[config.mk]
export PLATFORM = ihp-sg13g2
export DESIGN_NAME = me_search_engine_flat
export DESIGN_NICKNAME = d
export VERILOG_FILES = /design/src/rtl/me_search_engine_if.sv /design/src/rtl/me_search_engine.sv /design/src/flat_wrapper.sv
export SDC_FILE = /design/constraint.sdc
export NUM_CORES = 1
export LEC_CHECK = 0
export BUFFER_PORTS_ARGS = -buffer_cell sg13g2_buf_2
export CAP_MARGIN = 20
export CELL_PAD_IN_SITES_DETAIL_PLACEMENT = 0
export CELL_PAD_IN_SITES_GLOBAL_PLACEMENT = 1
export CORE_MARGIN = 20
export CORE_UTILIZATION = 40
export DETAILED_ROUTE_END_ITERATION = 10
export GPL_TIMING_DRIVEN = 1
export PLACE_DENSITY_LB_ADDON = 0.1
export REMOVE_ABC_BUFFERS = 1
export SYNTH_ARGS = -nofsm -noshare
export SYNTH_HDL_FRONTEND = slang
export SYNTH_SLANG_ARGS = --single-unit
export TNS_END_PERCENT = 20
[constraint.sdc]
create_clock -name clock -period 4.1 [get_ports clock]
set_input_delay 0 -clock clock [delete_from_list [all_inputs] [get_ports clock]]
set_output_delay 0 -clock clock [all_outputs]
set_load 0.01 [all_outputs]
[src/rtl/me_search_engine_if.sv]
// Host-side bus of the motion-estimation engine: start/config, the two
// synchronous ROM ports and the result outputs.
interface me_search_engine_if #(
    parameter int BLK   = 16,
    parameter int RANGE = 8,
    parameter int PIX_W = 8
);
    localparam int W      = BLK + 2*RANGE;
    localparam int RA_W   = $clog2(BLK*BLK);
    localparam int SA_W   = $clog2(W*W);
    localparam int DIST_W = PIX_W + $clog2(BLK*BLK);
    localparam int MV_W   = $clog2(RANGE+1) + 1;

    logic                     start;
    logic                     early_term_en;
    logic [DIST_W-1:0]        dist_limit;
    logic [RA_W-1:0]          AddressR;
    logic [PIX_W-1:0]         R;
    logic [SA_W-1:0]          AddressS;
    logic [PIX_W-1:0]         S;
    logic [DIST_W-1:0]        BestDist;
    logic signed [MV_W-1:0]   motionX;
    logic signed [MV_W-1:0]   motionY;
    logic                     busy;
    logic                     completed;

    // Host: issues start/config and serves both ROMs.
    modport master (
        output start, early_term_en, dist_limit, R, S,
        input  AddressR, AddressS, BestDist, motionX, motionY, busy, completed
    );

    // Engine side.
    modport slave (
        input  start, early_term_en, dist_limit, R, S,
        output AddressR, AddressS, BestDist, motionX, motionY, busy, completed
    );
endinterface

[src/rtl/me_search_engine.sv]
// Full-search block-matching motion estimator. Walks every candidate
// displacement in raster order, accumulates the SAD over the block with one
// pixel pair per cycle, and reports the minimum SAD and its vector.
// Optional early termination aborts hopeless candidates and exits once the
// best SAD is at or below a caller-supplied threshold.
module me_search_engine #(
    parameter int BLK   = 16,
    parameter int RANGE = 8,
    parameter int PIX_W = 8
) (
    input  logic             clock,
    input  logic             reset_n,
    me_search_engine_if.slave bus
);
    localparam int W      = BLK + 2*RANGE;
    localparam int NPIX   = BLK*BLK;
    localparam int RA_W   = $clog2(BLK*BLK);
    localparam int SA_W   = $clog2(W*W);
    localparam int DIST_W = PIX_W + $clog2(BLK*BLK);
    localparam int MV_W   = $clog2(RANGE+1) + 1;
    localparam int CW     = $clog2(BLK);
    localparam int OW     = $clog2(2*RANGE+1);

    typedef enum logic [2:0] {S_IDLE, S_RUN, S_DRAIN, S_CMP, S_DONE} state_t;

    state_t              r_state;
    logic [RA_W-1:0]     r_addr_r;     // doubles as the pixel index of the current read
    logic [SA_W-1:0]     r_addr_s;
    logic [CW-1:0]       r_i, r_j;
    logic [OW-1:0]       r_ox, r_oy;   // candidate offsets biased by +RANGE
    logic [OW-1:0]       r_bx, r_by;   // offsets of the best candidate so far
    logic [DIST_W-1:0]   r_acc;
    logic [DIST_W-1:0]   r_best;
    logic                r_et;
    logic [DIST_W-1:0]   r_limit;
    logic [DIST_W-1:0]   r_best_dist;
    logic [MV_W-1:0]     r_mvx, r_mvy;
    logic                r_busy, r_completed;

    logic [PIX_W-1:0]    w_diff;
    logic [DIST_W-1:0]   w_acc_nxt;
    logic [DIST_W-1:0]   w_best_cmp;
    logic                w_last_cand;
    logic [CW-1:0]       w_i_nxt, w_j_nxt;
    logic [OW-1:0]       w_ox_nxt, w_oy_nxt;

    // Window address of pixel (i,j) for the candidate at biased offset (ox,oy).
    function automatic logic [SA_W-1:0] f_addr_s(input logic [CW-1:0] i, input logic [CW-1:0] j,
                                                 input logic [OW-1:0] oy, input logic [OW-1:0] ox);
        return SA_W'((int'(i) + int'(oy)) * W + int'(j) + int'(ox));
    endfunction

    // Pixel difference, running SAD and next pixel / candidate counters.
    always_comb begin
        w_diff      = (bus.R > bus.S) ? bus.R - bus.S : bus.S - bus.R;
        w_acc_nxt   = r_acc + DIST_W'(w_diff);
        w_best_cmp  = (r_acc < r_best) ? r_acc : r_best;
        w_last_cand = (r_ox == OW'(2*RANGE)) && (r_oy == OW'(2*RANGE));
        w_j_nxt     = (r_j == CW'(BLK-1)) ? '0 : r_j + CW'(1);
        w_i_nxt     = (r_j == CW'(BLK-1)) ? r_i + CW'(1) : r_i;
        w_ox_nxt    = (r_ox == OW'(2*RANGE)) ? '0 : r_ox + OW'(1);
        w_oy_nxt    = (r_ox == OW'(2*RANGE)) ? r_oy + OW'(1) : r_oy;
    end

    // Search sequencer: addresses, accumulation, best tracking, result latch.
    always_ff @(posedge clock or negedge reset_n) begin
        if (!reset_n) begin
            r_state     <= S_IDLE;
            r_addr_r    <= '0;
            r_addr_s    <= '0;
            r_i         <= '0;
            r_j         <= '0;
            r_ox        <= '0;
            r_oy        <= '0;
            r_bx        <= '0;
            r_by        <= '0;
            r_acc       <= '0;
            r_best      <= '1;
            r_et        <= 1'b0;
            r_limit     <= '0;
            r_best_dist <= '1;
            r_mvx       <= '0;
            r_mvy       <= '0;
            r_busy      <= 1'b0;
            r_completed <= 1'b0;
        end else begin
            case (r_state)
                S_IDLE: begin
                    if (bus.start) begin
                        r_et        <= bus.early_term_en;
                        r_limit     <= bus.dist_limit;
                        r_best      <= '1;
                        r_acc       <= '0;
                        r_ox        <= '0;
                        r_oy        <= '0;
                        r_bx        <= '0;
                        r_by        <= '0;
                        r_i         <= '0;
                        r_j         <= '0;
                        r_addr_r    <= '0;
                        r_addr_s    <= '0;
                        r_busy      <= 1'b1;
                        r_completed <= 1'b0;
                        r_state     <= S_RUN;
                    end
                end
                S_RUN: begin
                    // Data of the previous address is on R/S from the second cycle on.
                    if (r_addr_r != '0)
                        r_acc <= w_acc_nxt;
                    if (r_et && (r_addr_r != '0) && (w_acc_nxt >= r_best)) begin
                        r_state <= S_CMP;
                    end else if (r_addr_r == RA_W'(NPIX-1)) begin
                        r_state <= S_DRAIN;
                    end else begin
                        r_addr_r <= r_addr_r + RA_W'(1);
                        r_i      <= w_i_nxt;
                        r_j      <= w_j_nxt;
                        r_addr_s <= f_addr_s(w_i_nxt, w_j_nxt, r_oy, r_ox);
                    end
                end
                S_DRAIN: begin
                    // Last pixel; an abort here lands in CMP anyway.
                    r_acc   <= w_acc_nxt;
                    r_state <= S_CMP;
                end
                S_CMP: begin
                    r_acc <= '0;
                    if (r_acc < r_best) begin
                        r_best <= r_acc;
                        r_bx   <= r_ox;
                        r_by   <= r_oy;
                    end
                    if (w_last_cand || (r_et && (w_best_cmp <= r_limit))) begin
                        r_state <= S_DONE;
                    end else begin
                        r_ox     <= w_ox_nxt;
                        r_oy     <= w_oy_nxt;
                        r_i      <= '0;
                        r_j      <= '0;
                        r_addr_r <= '0;
                        r_addr_s <= f_addr_s('0, '0, w_oy_nxt, w_ox_nxt);
                        r_state  <= S_RUN;
                    end
                end
                S_DONE: begin
                    r_best_dist <= r_best;
                    r_mvx       <= MV_W'(r_bx) - MV_W'(RANGE);
                    r_mvy       <= MV_W'(r_by) - MV_W'(RANGE);
                    r_busy      <= 1'b0;
                    r_completed <= 1'b1;
                    r_state     <= S_IDLE;
                end
                default: r_state <= S_IDLE;
            endcase
        end
    end

    assign bus.AddressR  = r_addr_r;
    assign bus.AddressS  = r_addr_s;
    assign bus.BestDist  = r_best_dist;
    assign bus.motionX   = r_mvx;
    assign bus.motionY   = r_mvy;
    assign bus.busy      = r_busy;
    assign bus.completed = r_completed;
endmodule

[src/flat_wrapper.sv]
// flat-port wrapper written by rule: the top's interface ports become plain ports
module me_search_engine_flat 
#(
    parameter int BLK   = 16,
    parameter int RANGE = 8,
    parameter int PIX_W = 8
)
  (clock, reset_n, bus_start, bus_early_term_en, bus_dist_limit, bus_R, bus_S, bus_AddressR, bus_AddressS, bus_BestDist, bus_motionX, bus_motionY, bus_busy, bus_completed);
  me_search_engine_if #(.BLK(BLK), .RANGE(RANGE), .PIX_W(PIX_W)) bus_i ();
  input  logic clock;
  input  logic reset_n;
  input wire logic [$bits(bus_i.start)-1:0] bus_start;
  input wire logic [$bits(bus_i.early_term_en)-1:0] bus_early_term_en;
  input wire logic [$bits(bus_i.dist_limit)-1:0] bus_dist_limit;
  input wire logic [$bits(bus_i.R)-1:0] bus_R;
  input wire logic [$bits(bus_i.S)-1:0] bus_S;
  output wire logic [$bits(bus_i.AddressR)-1:0] bus_AddressR;
  output wire logic [$bits(bus_i.AddressS)-1:0] bus_AddressS;
  output wire logic [$bits(bus_i.BestDist)-1:0] bus_BestDist;
  output wire logic [$bits(bus_i.motionX)-1:0] bus_motionX;
  output wire logic [$bits(bus_i.motionY)-1:0] bus_motionY;
  output wire logic [$bits(bus_i.busy)-1:0] bus_busy;
  output wire logic [$bits(bus_i.completed)-1:0] bus_completed;
  assign bus_i.start = bus_start;
  assign bus_i.early_term_en = bus_early_term_en;
  assign bus_i.dist_limit = bus_dist_limit;
  assign bus_i.R = bus_R;
  assign bus_i.S = bus_S;
  assign bus_AddressR = bus_i.AddressR;
  assign bus_AddressS = bus_i.AddressS;
  assign bus_BestDist = bus_i.BestDist;
  assign bus_motionX = bus_i.motionX;
  assign bus_motionY = bus_i.motionY;
  assign bus_busy = bus_i.busy;
  assign bus_completed = bus_i.completed;
  me_search_engine #(.BLK(BLK), .RANGE(RANGE), .PIX_W(PIX_W)) u_core (.clock(clock), .reset_n(reset_n), .bus(bus_i));
endmodule
# Word-level counts from Yosys, hierarchy flattened
# Index checks and enable logic that the tools add are counted.
# word_totals
output_inout_bits	46
inputBits	36
ff_bits	126
wordCells	117
# classes
add_sub_neg	14
muxes	47
eq_ne	15
order_cmp	4
reduce_logical	19
# ops
op	count
2-to-1 mux 16 bit	4
case mux 16 bit (4 select lines)	1
2-to-1 mux 10 bit	4
2-to-1 mux 8 bit	5
case mux 5 bit (2 select lines)	4
2-to-1 mux 5 bit	7
2-to-1 mux 4 bit	8
case mux 16 bit (2 select lines)	1
case mux 10 bit (3 select lines)	1
case mux 4 bit (3 select lines)	2
case mux 8 bit (3 select lines)	1
adder 10 x 5 -> 10 bit	2
adder 16 x 8 -> 16 bit	1
>= comparator 16 bit	1
<= comparator 16 bit	1
< comparator 16 bit	1
subtractor 8 bit	2
2-to-1 mux 3 bit	4
case mux 3 bit (4 select lines)	1
adder 10 x 6 -> 10 bit	1
adder 5 x 1 -> 5 bit (second input constant)	2
== test 5 bit (second input constant)	2
subtractor 5 x 4 -> 5 bit (second input constant)	2
AND reduction 3 bit	3
23 further kinds	38

# Logic depth before layout (Yosys ltp)
# Gate-level depths: netlist of the first run.
# depth
depth_word	8
depth_mapped	28

# Least setup slack after synthesis of the first run
# OpenSTA, ideal clock, no wires.
# synth_path
kind	input-to-reg
startpoint	in bus_R[1]
endpoint	reg u_core.r_addr_s[5], in the netlist u_core.bus.AddressS[5]
t_required_ns	3.982
n_path_buf	8
slack_ns	0.795
arrival_time_ns	3.187
cell_stages	27
setup_ns	0.118
cell_sequence	buf_2 -> xor2_1 -> buf_2 -> nor4_1 -> and2_1 -> buf_2 -> nand2_1 -> a221oi_1 -> nor4_2 -> xor2_1 -> nand4_1 -> and3_2 -> a221oi_1 -> or4_1 -> buf_2 -> and4_1 -> buf_1 -> o21ai_1 -> a221oi_1 -> nand4_1 -> nand3_1 -> buf_2 -> o21ai_1 -> and2_1 -> buf_4 -> buf_16 -> mux2_1
# synth_between
elab_chain_cells	7
# synth_rtl
item	line_no	source
from (decl)	flat_wrapper.sv:15	input wire logic [$bits(bus_i.R)-1:0] bus_R;
subtractor 8 bit / greater-than comparator 8 bit (equally long branches)	me_search_engine.sv:55	w_diff = (bus.R > bus.S) ? bus.R - bus.S : bus.S - bus.R;
2-to-1 mux 8 bit *	me_search_engine.sv:55	
adder 16 x 8 -> 16 bit *	me_search_engine.sv:56	w_acc_nxt = r_acc + DIST_W'(w_diff);
>= comparator 16 bit *	me_search_engine.sv:111	if (r_et && (r_addr_r != '0) && (w_acc_nxt >= r_best)) begin
logical AND 1 bit *	me_search_engine.sv:111	
!= test 2 bit (no line) *	-	
AND reduction 5 bit (no line) *	-	
to (signal assigned)	me_search_engine.sv:119	r_addr_s <= f_addr_s(w_i_nxt, w_j_nxt, r_oy, r_ox);
to (signal assigned)	me_search_engine.sv:142	r_addr_s <= f_addr_s('0, '0, w_oy_nxt, w_ox_nxt);
to (decl)	me_search_engine.sv:28	logic [SA_W-1:0] r_addr_s;
# Mark *: on every way between the ends. The rest lies on a longest branch, timed or not.
# A chain may end at the register's enable or synchronous reset.

# Worst setup path in the final report of the first run
# layout_path
startpoint	in bus_S[7]
endpoint	reg u_core.r_addr_s[2], in the netlist u_core.bus.AddressS[2]
# layout_between
elab_chain_cells	7
# layout_rtl
item	line_no	source
from (decl)	flat_wrapper.sv:16	input wire logic [$bits(bus_i.S)-1:0] bus_S;
subtractor 8 bit / greater-than comparator 8 bit (equally long branches)	me_search_engine.sv:55	
2-to-1 mux 8 bit *	me_search_engine.sv:55	
adder 16 x 8 -> 16 bit *	me_search_engine.sv:56	
>= comparator 16 bit *	me_search_engine.sv:111	
logical AND 1 bit *	me_search_engine.sv:111	
!= test 2 bit (no line) *	-	
AND reduction 5 bit (no line) *	-	
# Marks and branches as above.

==> results of run 1 <==
-- critical path, delay by kind of cell --
family,cells,cell delay (ns)
xor+xnor,1,0.16
mux,1,0.17
buf+inv,4,0.61
simple gates,10,1.97
compound gates,7,1.00
-- cells in the final DEF, fill, tap and decap left out, types with 30 or more instances in the layout --
cell type	instances
xnor2_1	42
buf_8	33
dfrbpq_1	126
buf_2	82
nor2_1	94
buf_1	94
nand2_1	132
inv_1	92
a21oi_1	70
nand3_1	82
mux2_1	48
nor3_1	30
and2_1	35
o21ai_1	162
a221oi_1	36
-- path summary, 6_finish.rpt --
check | endpoint | slack [ns] | cells past startpoint
max | u_core.bus.AddressS[2]$_DFFE_PN0P_ | 0.42 | 23
min | u_core.r_limit[7]$_DFFE_PN0P_ | 0.17 | 4
max reg2reg | u_core.bus.AddressS[2]$_DFFE_PN0P_ | 0.60 | 22
min reg2reg | u_core.bus.motionX[4]$_DFFE_PN0P_ | 0.27 | 2
max in group asynchronous | u_core.r_state[1]$_DFFE_PN0P_ | 2.84 | 6
min in group asynchronous | u_core.r_bx[4]$_DFFE_PN0P_ | 0.22 | 2
-- layer usage --
metal,share of wire,global-route usage
Metal5,0.000026,0
Metal4,0.019,0.0005034
Metal3,0.50,0.1494
Metal2,0.48,0.1829
-- power by group through the flow --
stage	clock, mW	combinational [mW]	sequential (mW)
CTS	1.66	0.851	1.75
floorplan	0	0.602	1.76
detailed placement	0	0.837	1.76
finish	1.64	0.858	1.75
global placement	0	0.839	1.76
global route	1.72	0.960	1.76
-- stage by stage --
step                      instance area [µm²]  total power, mW    util
after detailed placement                17420            2.596  0.4242
final                                   19250            4.253  0.4687
after global routing                    19250            4.439  0.4687
after global placement                  17420            2.599  0.4242
after floorplan                         15980            2.364       -
after CTS                               19250            4.259  0.4687
-- timing repair --
action	in CTS	in global routing
setup endpoints to repair	0	0
setup buffers	0	0
hold endpoints to repair	23	0
hold buffers	19	0
resized for setup	0	0
-- cell families after synthesis --
kind of cell | Yosys count
buf+inv | 200
xor+xnor | 58
compound gates | 317
flops | 126
mux | 49
simple gates | 496
-- final cells by class --
| class | instances | area (µm²) |
|---|---|---|
| multi-input cells | 920 | 9317 |
| repair buffers | 196 | 1751 |
| inverters | 90 | 489.9 |
| flip-flops and latches | 126 | 6173 |
| clock buffers | 49 | 1504 |
| fillers | 2529 | 21820 |
| clock inverters | 2 | 10.89 |
-- sequential cells by signal (all words and copies together), names as in the netlist, 3 cells and up --
register             flops
u_core.r_limit          16
u_core.r_by              5
u_core.r_best           16
u_core.r_ox              5
u_core.r_j               4
u_core.bus.AddressS     10
u_core.r_bx              5
u_core.r_state           3
u_core.r_acc            16
u_core.bus.motionX       5
u_core.r_i               4
u_core.bus.motionY       5
u_core.bus.BestDist     16
u_core.bus.AddressR      8
u_core.r_oy              5
==> impl_metrics.tcl, run 1 <==
set metrics [dict create \
    clock_path_buffers 3 \
    rows 53 \
    ir_drop_v 0.003217 \
    synth_comb_area_leader "simple AND/OR/NAND/NOR gates" \
    yosys.area_share.xor_xnor 0.04984 \
    grt_pass1_wl_um 59540 \
    yosys_warnings 1 \
    nNetsFinal 1419 \
    grt_setup_unrepaired "no" \
    seq_area_frac_synth 0.3654 \
    area_growth_syn_to_layout_pct 13.92 \
    die_h_um 245.5 \
    synthCells 1246 \
    finalHoldViolations 0 \
    power.share.sequential 0.412 \
    wl_metal2_um 18260 \
    fin_tns_setup_ns 0 \
    synth.top_cell.area_share 0.3654 \
    routed_wirelength_um 37870 \
    tightest_slew_ns 0.3965 \
    yosys.area.top_type "dfrbpq_1" \
    switching_power_mw 1.065 \
    cts_tree "done" \
    post-synth-top-count-cell "o21ai_1" \
    h-tree-depth 5 \
    taps 0 \
    slew_violations 0 \
    violations "fanout limit" \
    antenna_found_initial 0 \
    hold_slack_ns 0.1717 \
    numPlacedInstances 1313 \
    clkSinkCount 126 \
    vias_per_cell 6.434 \
    grt_max_degree 17 \
    hp-start "bus_dist_limit[7]" \
    finalCritPeriodShare 0.8982 \
    synth_compound_area_frac 0.1896 \
    worstPathRequired_ns 4.35 \
    max_stage_delay_ns 0.33 \
    combPwrFrac 0.202 \
    fin_worst_skew_ns 0.01111 \
    cts_root_buf "buf_8" \
    arrival_ns 3.93 \
    fp.dieW_um 245.5 \
    drcViolationCount 0 \
    io-pin-count 82 \
    path_cells "buf_2, xor2_1, nor4_2, nand3_1, a21o_1, buf_1, and4_1, nor4_1, nand3_1, nand4_1, and3_2, a221oi_1, nor4_2, buf_1, o21ai_1, nand3_1, o21ai_1, a221oi_1, a21oi_2, o21ai_1, and2_1, buf_4, mux2_1" \
    clock_latency_ns 0.37 \
    synth-simple-area-share 0.2582 \
    stdcell_count 1383 \
    ant_nets 0 \
    startpoint "bus_S[7]" \
    vias 8898 \
    dpl.hpwl_um 29440 \
    slowest_stage "nor4_2" \
    finalCriticalPeriod_ns 3.682 \
    max_slew_margin 0.8419 \
    pwr-share-clk 0.387 \
    avgSynthCellArea_um2 13.56 \
    wl_metal3_um 18880 \
    drv_cap 0 \
    swShare 0.2504 \
    port_buffers 81 \
    setup_ws_ns 0.4175 \
    crit_type "in2reg" \
    drive_above_1_share 0.1034 \
    path_max_fanout 8 \
    track_usage 0.08250 \
    initial_utilization 0.4114 \
    synthDistinctLibCells 37 \
    dieArea_mm2 0.06028 \
    p_int_mw 3.187 \
    fmax_mhz 271.6 \
    cts_buffers 49 \
    drt_iter0_drc 427 \
    gr-total-overflow 0 \
    core_area_mm2 0.04106 \
    setup_viol 0 \
    crit_path_start_kind "input pin" \
    synth_flop_cell "dfrbpq_1" \
    r2r_start "u_core.r_acc[2]$_DFFE_PN0P_" \
    leakage_nw 1471 \
    synth-seq-cells 126 \
    synthMuxAreaShare 0.05381 \
    clkTransAtPathRegs_ns 0.02 \
    synth_area_leaders "dfrbpq_1 37%, o21ai_1 8.7%, nand2_1 5.7%, mux2_1 5.2%, nand3_1 4.4%" \
    syn_area_mm2 0.01689 \
    grt_pass1_vias 9223 \
    dr.pass1.iters 4 \
    hp-class "in2reg" \
    pre_cts_ws_ns 0.08589 \
    avgRoutedWirePerCell_um 27.38 \
    diodes 0 \
    drv_fanout 1 \
    endpoint_kind "register" \
    finalWeightedCongestion 0.4983 \
    netlist_top_cells_count "162 x o21ai_1, 132 x nand2_1, 126 x dfrbpq_1, 94 x nor2_1, 90 x inv_1" \
    p_per_area_mw_per_mm2 221.0 \
    wl_metal4_um 728 \
    run_status "finished, violations left" \
]
Power figures use the tool's default switching activity.
==> run 2, diff against run 1 <==
--- a/config.mk
+++ b/config.mk
@@ -9,6 +9,7 @@
 export CAP_MARGIN = 20
 export CELL_PAD_IN_SITES_DETAIL_PLACEMENT = 0
 export CELL_PAD_IN_SITES_GLOBAL_PLACEMENT = 1
+export CORE_ASPECT_RATIO = 1.75
 export CORE_MARGIN = 20
 export CORE_UTILIZATION = 40
 export DETAILED_ROUTE_END_ITERATION = 10
==> run 2 against run 1 <==
The run still ends with fanout limit unresolved; sequential power about the same; global-route usage increased by 1.0 points; combinational power increased by 1%; count of clock-buffer cells in the layout stayed put; core utilization is 0.51 points lower; non-clock buffer count is 6 higher; register-to-register slack lost 0.17 ns; hold slack worse by 0.0093 ns; first-iteration DRC count is 32% higher.
==> impl_metrics.tcl, run 2 (synthesized netlist as in run 1, its figures left out) <==
set metrics [dict create \
    dr.pass1.iters 5 \
    vias 9218 \
    drv_fanout 1 \
    dieArea_mm2 0.06092 \
    diodes 0 \
    r2r_start "u_core.r_acc[2]$_DFFE_PN0P_" \
    final_cell_mix "162 x o21ai_1, 132 x nand2_1, 126 x dfrbpq_1" \
    wl_metal2_um 25760 \
    drcViolationCount 0 \
    drive_above_1_share 0.1051 \
    rows 71 \
    finalHoldViolations 0 \
    clkTransAtPathRegs_ns 0.02 \
    drv_cap 0 \
    fin_worst_skew_ns 0.01608 \
    finish.utilization 0.4636 \
    tightest_slew_ns 0.4814 \
    finalCriticalPeriod_ns 3.670 \
    run_status "finished, violations left" \
    r2r_cells 20 \
    whs_path_depth 4 \
    gr-total-overflow 0 \
    numPlacedInstances 1319 \
    crit_type "reg2reg" \
    hp-class "in2reg" \
    path_cells "inv_1, a221oi_1, a221oi_1, o21ai_1, o21ai_1, a22oi_1, o21ai_1, a21oi_1, nor2_1, buf_2, mux2_1, nor2_1, a221oi_1, a21oi_1, a22oi_1, o21ai_1, nand2b_1, nand2_1, buf_1, o21ai_1" \
    leakage_nw 1489 \
    violations "fanout limit" \
    crit_path_start_kind "register" \
    io-pin-count 82 \
    hp-start "bus_dist_limit[8]" \
    max_stage_delay_ns 0.27 \
    drt_iter0_drc 565 \
    p_per_area_mw_per_mm2 220.7 \
    fp.dieW_um 195.4 \
    arrival_ns 3.91 \
    cts_root_buf "buf_8" \
    routed_wirelength_um 42090 \
    grt_setup_unrepaired "no" \
    h-tree-depth 5 \
    slew_violations 0 \
    worstPathRequired_ns 4.34 \
    clkSinkCount 126 \
    antenna_found_initial 0 \
    hold_slack_ns 0.1624 \
    cts_setup_buffers 0 \
    path_max_fanout 7 \
    hold_end "u_core.r_limit[8]$_DFFE_PN0P_" \
    slowest_stage "nand2_1" \
    worstReg2RegEnd "u_core.r_oy[4]$_DFFE_PN0P_" \
    finalCritPeriodShare 0.8951 \
    avgRoutedWirePerCell_um 30.31 \
    finalWeightedCongestion 0.5274 \
    clock_latency_ns 0.38 \
    grt_pass1_wl_um 63760 \
    die_h_um 311.9 \
    track_usage 0.09245 \
    max_slew_margin 0.8080 \
    final_common_cell "o21ai_1" \
    fin_tns_setup_ns 0 \
    wl_metal4_um 1977 \
    endpoint_kind "register" \
    grt_max_degree 17 \
    stdcell_count 1389 \
    taps 0 \
    dpl.hpwl_um 33710 \
    core_area_mm2 0.04161 \
    clock_path_buffers 3 \
    cts_buffers 49 \
    wl_metal3_um 14350 \
    cts_tree "done" \
    crit_path_frequent_cell "o21ai_1" \
    grt_pass1_vias 8799 \
    nNetsFinal 1425 \
    ant_nets 0 \
    vias_per_cell 6.636 \
    initial_utilization 0.4060 \
    setup_viol 0 \
    area_growth_syn_to_layout_pct 14.18 \
    r2r_slack_ns 0.43 \
    ir_drop_v 0.004231 \
    port_buffers 81 \
    fmax_mhz 272.5 \
]
run 2: cell type report:
class,count,area (µm²)
sequential,126,6173
fill,2618,22320
clock inverter,2,10.89
multi-input combinational,920,9317
timing repair buffer,202,1794
clock buffer,49,1504
inverter,90,489.9
run 2: report_power, final:
part	internal, mW	total (mW)	switching [mW]
logic	0.344	0.870	0.526
clock network	1.16	1.63	0.472
registers	1.69	1.76	0.0682
total	3.19	4.26	1.07
run 2: critical path: cells and delay by family (launching register included):
| kind | cells | cell delay, ns |
|---|---|---|
| and+or+nand+nor | 4 | 0.87 |
| DFF | 1 | 0.22 |
| buffers and inverters | 3 | 0.53 |
| AOI/OAI and AO/OA | 12 | 1.68 |
| muxes | 1 | 0.24 |
run 2: per-layer routing:
layer	vias up	global-route usage	share of wire
Metal5	-	0	0.000095
Metal4	2	0.003489	0.047
Metal3	257	0.1088	0.34
Metal2	4280	0.2779	0.61
Metal1	4679	-	-
run 2: timing repair:
action | CTS | global route
gates resized for setup | 0 | 0
endpoints found under the setup margin | 0 | 0
hold buffers | 19 | 0
endpoints found under the hold margin | 25 | 0
run 2: how the worst max path moves through the flow:
stage,from,end,cells after the start,slack (ns)
after floorplan,bus_S[7],u_core.bus.AddressS[1]$_DFFE_PN0P_,19,0.71
after global placement,bus_S[7],u_core.bus.AddressR[4]$_DFFE_PN0P_,23,0.29
after detailed placement,bus_S[7],u_core.bus.AddressR[5]$_DFFE_PN0P_,24,0.20
after CTS,u_core.r_acc[2]$_DFFE_PN0P_,u_core.r_oy[4]$_DFFE_PN0P_,20,0.37
after global routing,u_core.r_acc[2]$_DFFE_PN0P_,u_core.bus.AddressR[4]$_DFFE_PN0P_,21,0.06
final,u_core.r_acc[2]$_DFFE_PN0P_,u_core.r_oy[4]$_DFFE_PN0P_,20,0.43
run 2: metrics by stage:
stage	power, mW	setup slack (ns)	instance area [µm²]
final	4.257	0.4299	19290
after global routing	4.443	0.06151	19290
after CTS	4.273	0.3679	19290
after detailed placement	2.618	0.2016	17460
after global placement	2.621	0.2904	17460
after floorplan	2.364	0.7096	15980
==> run 3, diff against run 2 <==
--- a/config.mk
+++ b/config.mk
@@ -11,7 +11,7 @@
 export CELL_PAD_IN_SITES_GLOBAL_PLACEMENT = 1
 export CORE_ASPECT_RATIO = 1.75
 export CORE_MARGIN = 20
-export CORE_UTILIZATION = 40
+export CORE_UTILIZATION = 48
 export DETAILED_ROUTE_END_ITERATION = 10
 export GPL_TIMING_DRIVEN = 1
 export PLACE_DENSITY_LB_ADDON = 0.1
==> run 3 against run 2 <==
The run still ends with fanout limit unresolved; cell count shrank 0.72%; via count grew 0.46%; combinational power shrank 1%; design area shrank 0.35%; power shrank 0.51%; critical path type is now in2reg; highest routed layer unchanged.
==> impl_metrics.tcl, run 3 (synthesized netlist as in run 1, its figures left out) <==
set metrics [dict create \
    avgRoutedWirePerCell_um 28.63 \
    port_buffers 81 \
    diodes 0 \
    fin_worst_skew_ns 0.007188 \
    drt_iter0_drc 665 \
    numPlacedInstances 1309 \
    drive_above_1_share 0.1051 \
    fp.dieW_um 181.8 \
    crit_path_frequent_cell "a221oi_1" \
    taps 0 \
    drv_cap 0 \
    grt.metal3_usage 0.1200 \
    vias_per_cell 6.715 \
    drcViolationCount 0 \
    setup_ws_ns 0.3879 \
    grt_setup_unrepaired "no" \
    grtUsagemetal4 0.01111 \
    path_max_fanout 8 \
    run_status "finished, violations left" \
    tightest_slew_ns 0.3850 \
    ant_nets 0 \
    max_stage_delay_ns 0.32 \
    die_h_um 288.2 \
    clkSinkCount 126 \
    clkTransAtPathRegs_ns 0.02 \
    dpl.hpwl_um 31370 \
    pre_cts_ws_ns 0.1066 \
    power_mw 4.235 \
    drv_fanout 1 \
    worstPathRequired_ns 4.35 \
    arrival_ns 3.96 \
    track_usage 0.1003 \
    grt_pass1_wl_um 60720 \
    grt_pass1_vias 8820 \
    stdcell_count 1379 \
    violations "fanout limit" \
    clock_path_buffers 3 \
    p_per_area_mw_per_mm2 220.3 \
    initial_utilization 0.4932 \
    io-pin-count 82 \
    grt_max_degree 17 \
    path_cells "buf_2, nor2b_2, nand2_1, a221oi_1, nor2_1, a221oi_1, nor4_2, xor2_1, a221oi_1, and3_2, a21oi_1, nor4_2, buf_1, nor3_2, xnor2_1, o21ai_1, a221oi_1, a21oi_2, o21ai_1, and2_1, buf_4, mux2_1" \
    crit_type "in2reg" \
    final_cell_mix "162 x o21ai_1, 132 x nand2_1, 126 x dfrbpq_1" \
    setup_viol 0 \
    max_slew_margin 0.8465 \
    finalWeightedCongestion 0.5032 \
    crit_path_start_kind "input pin" \
    fillers 2014 \
    busiest_layer "Metal2" \
    r2r_slack_ns 0.48 \
    finalCritPeriodShare 0.9054 \
    finalHoldViolations 0 \
    core_area_mm2 0.03426 \
    final_common_cell "o21ai_1" \
    slowest_stage "a221oi_1" \
    slew_violations 0 \
    leakage_nw 1040 \
    clock_latency_ns 0.37 \
    area_growth_syn_to_layout_pct 13.78 \
    rows 64 \
    finalCriticalPeriod_ns 3.712 \
    antenna_found_initial 0 \
    dr.pass1.iters 4 \
    endpoint_kind "register" \
    cts_setup_buffers 0 \
    fmax_mhz 269.4 \
    cts_root_buf "buf_8" \
    h-tree-depth 5 \
    r2r_cells 21 \
    cts_buffers 49 \
    ir_drop_v 0.002827 \
    use_metal2 0.2908 \
    hp-class "in2reg" \
    routed_wirelength_um 39480 \
    fin_tns_setup_ns 0 \
    cts_tree "done" \
    vias 9260 \
    nNetsFinal 1415 \
    gr-total-overflow 0 \
    whs_path_depth 4 \
    dieArea_mm2 0.05239 \
]
## run 3: cell types whose count changed in the layout (fill, tap and decap cells not counted), sizes merged
cell | previous run | this run
buf | 232 | 222
## run 3: final cells by class
| cell class | count | area [µm²] | area share |
|---|---|---|---|
| Sequential cell | 126 | 6173 | 0.3211 |
| Timing Repair Buffer | 192 | 1724 | 0.08967 |
| Clock buffer | 49 | 1504 | 0.07825 |
| Multi-Input combinational cell | 920 | 9321 | 0.4849 |
| Clock inverter | 2 | 10.89 | 0.0005664 |
| Inverter | 90 | 489.9 | 0.02549 |
## run 3: repair_timing
action	4_1_cts	5_1_grt
hold buffers	19	0
resized for setup	0	1
endpoints found under the hold margin	24	0
setup endpoints to repair	0	2
## run 3: metrics by stage
step	cell area, µm²	hold slack [ns]	utilization
floorplan	15980	0.09557	-
finish	19220	0.1793	0.5611
global placement	17390	0.1639	0.5077
CTS	19220	0.1431	0.5610
global route	19220	0.1617	0.5611
detailed placement	17390	0.1688	0.5077
## run 3: path summary, 6_finish.rpt
path,startpoint,to
min reg2reg,u_core.bus.BestDist[7]$_DFFE_PN1P_,u_core.bus.BestDist[7]$_DFFE_PN1P_
max in group asynchronous,reset_n,u_core.r_j[2]$_DFFE_PN0P_
max,bus_R[4],u_core.bus.AddressS[0]$_DFFE_PN0P_
min,bus_dist_limit[8],u_core.r_limit[8]$_DFFE_PN0P_
max reg2reg,u_core.r_acc[2]$_DFFE_PN0P_,u_core.r_ox[3]$_DFFE_PN0P_
min in group asynchronous,reset_n,u_core.r_bx[2]$_DFFE_PN0P_
## run 3: where the power goes
| group | internal [mW] | switching (mW) |
|---|---|---|
| registers | 1.69 | 0.0636 |
| clock network | 1.16 | 0.469 |
| logic | 0.339 | 0.518 |
| total | 3.18 | 1.05 |
## run 3: worst max-delay path: cells and delay by family
kind | cells | cell delay (ns)
AOI/OAI and AO/OA | 8 | 1.54
xor gates and xnor gates | 2 | 0.30
buffers and inverters | 3 | 0.50
muxes | 1 | 0.17
and+or+nand+nor | 8 | 1.43
## run 3: routing by layer
metal   wire, µm  part of all wire
Metal2     23420              0.59
Metal4      2419             0.061
Metal3     13640              0.35
Metal5         2          0.000051
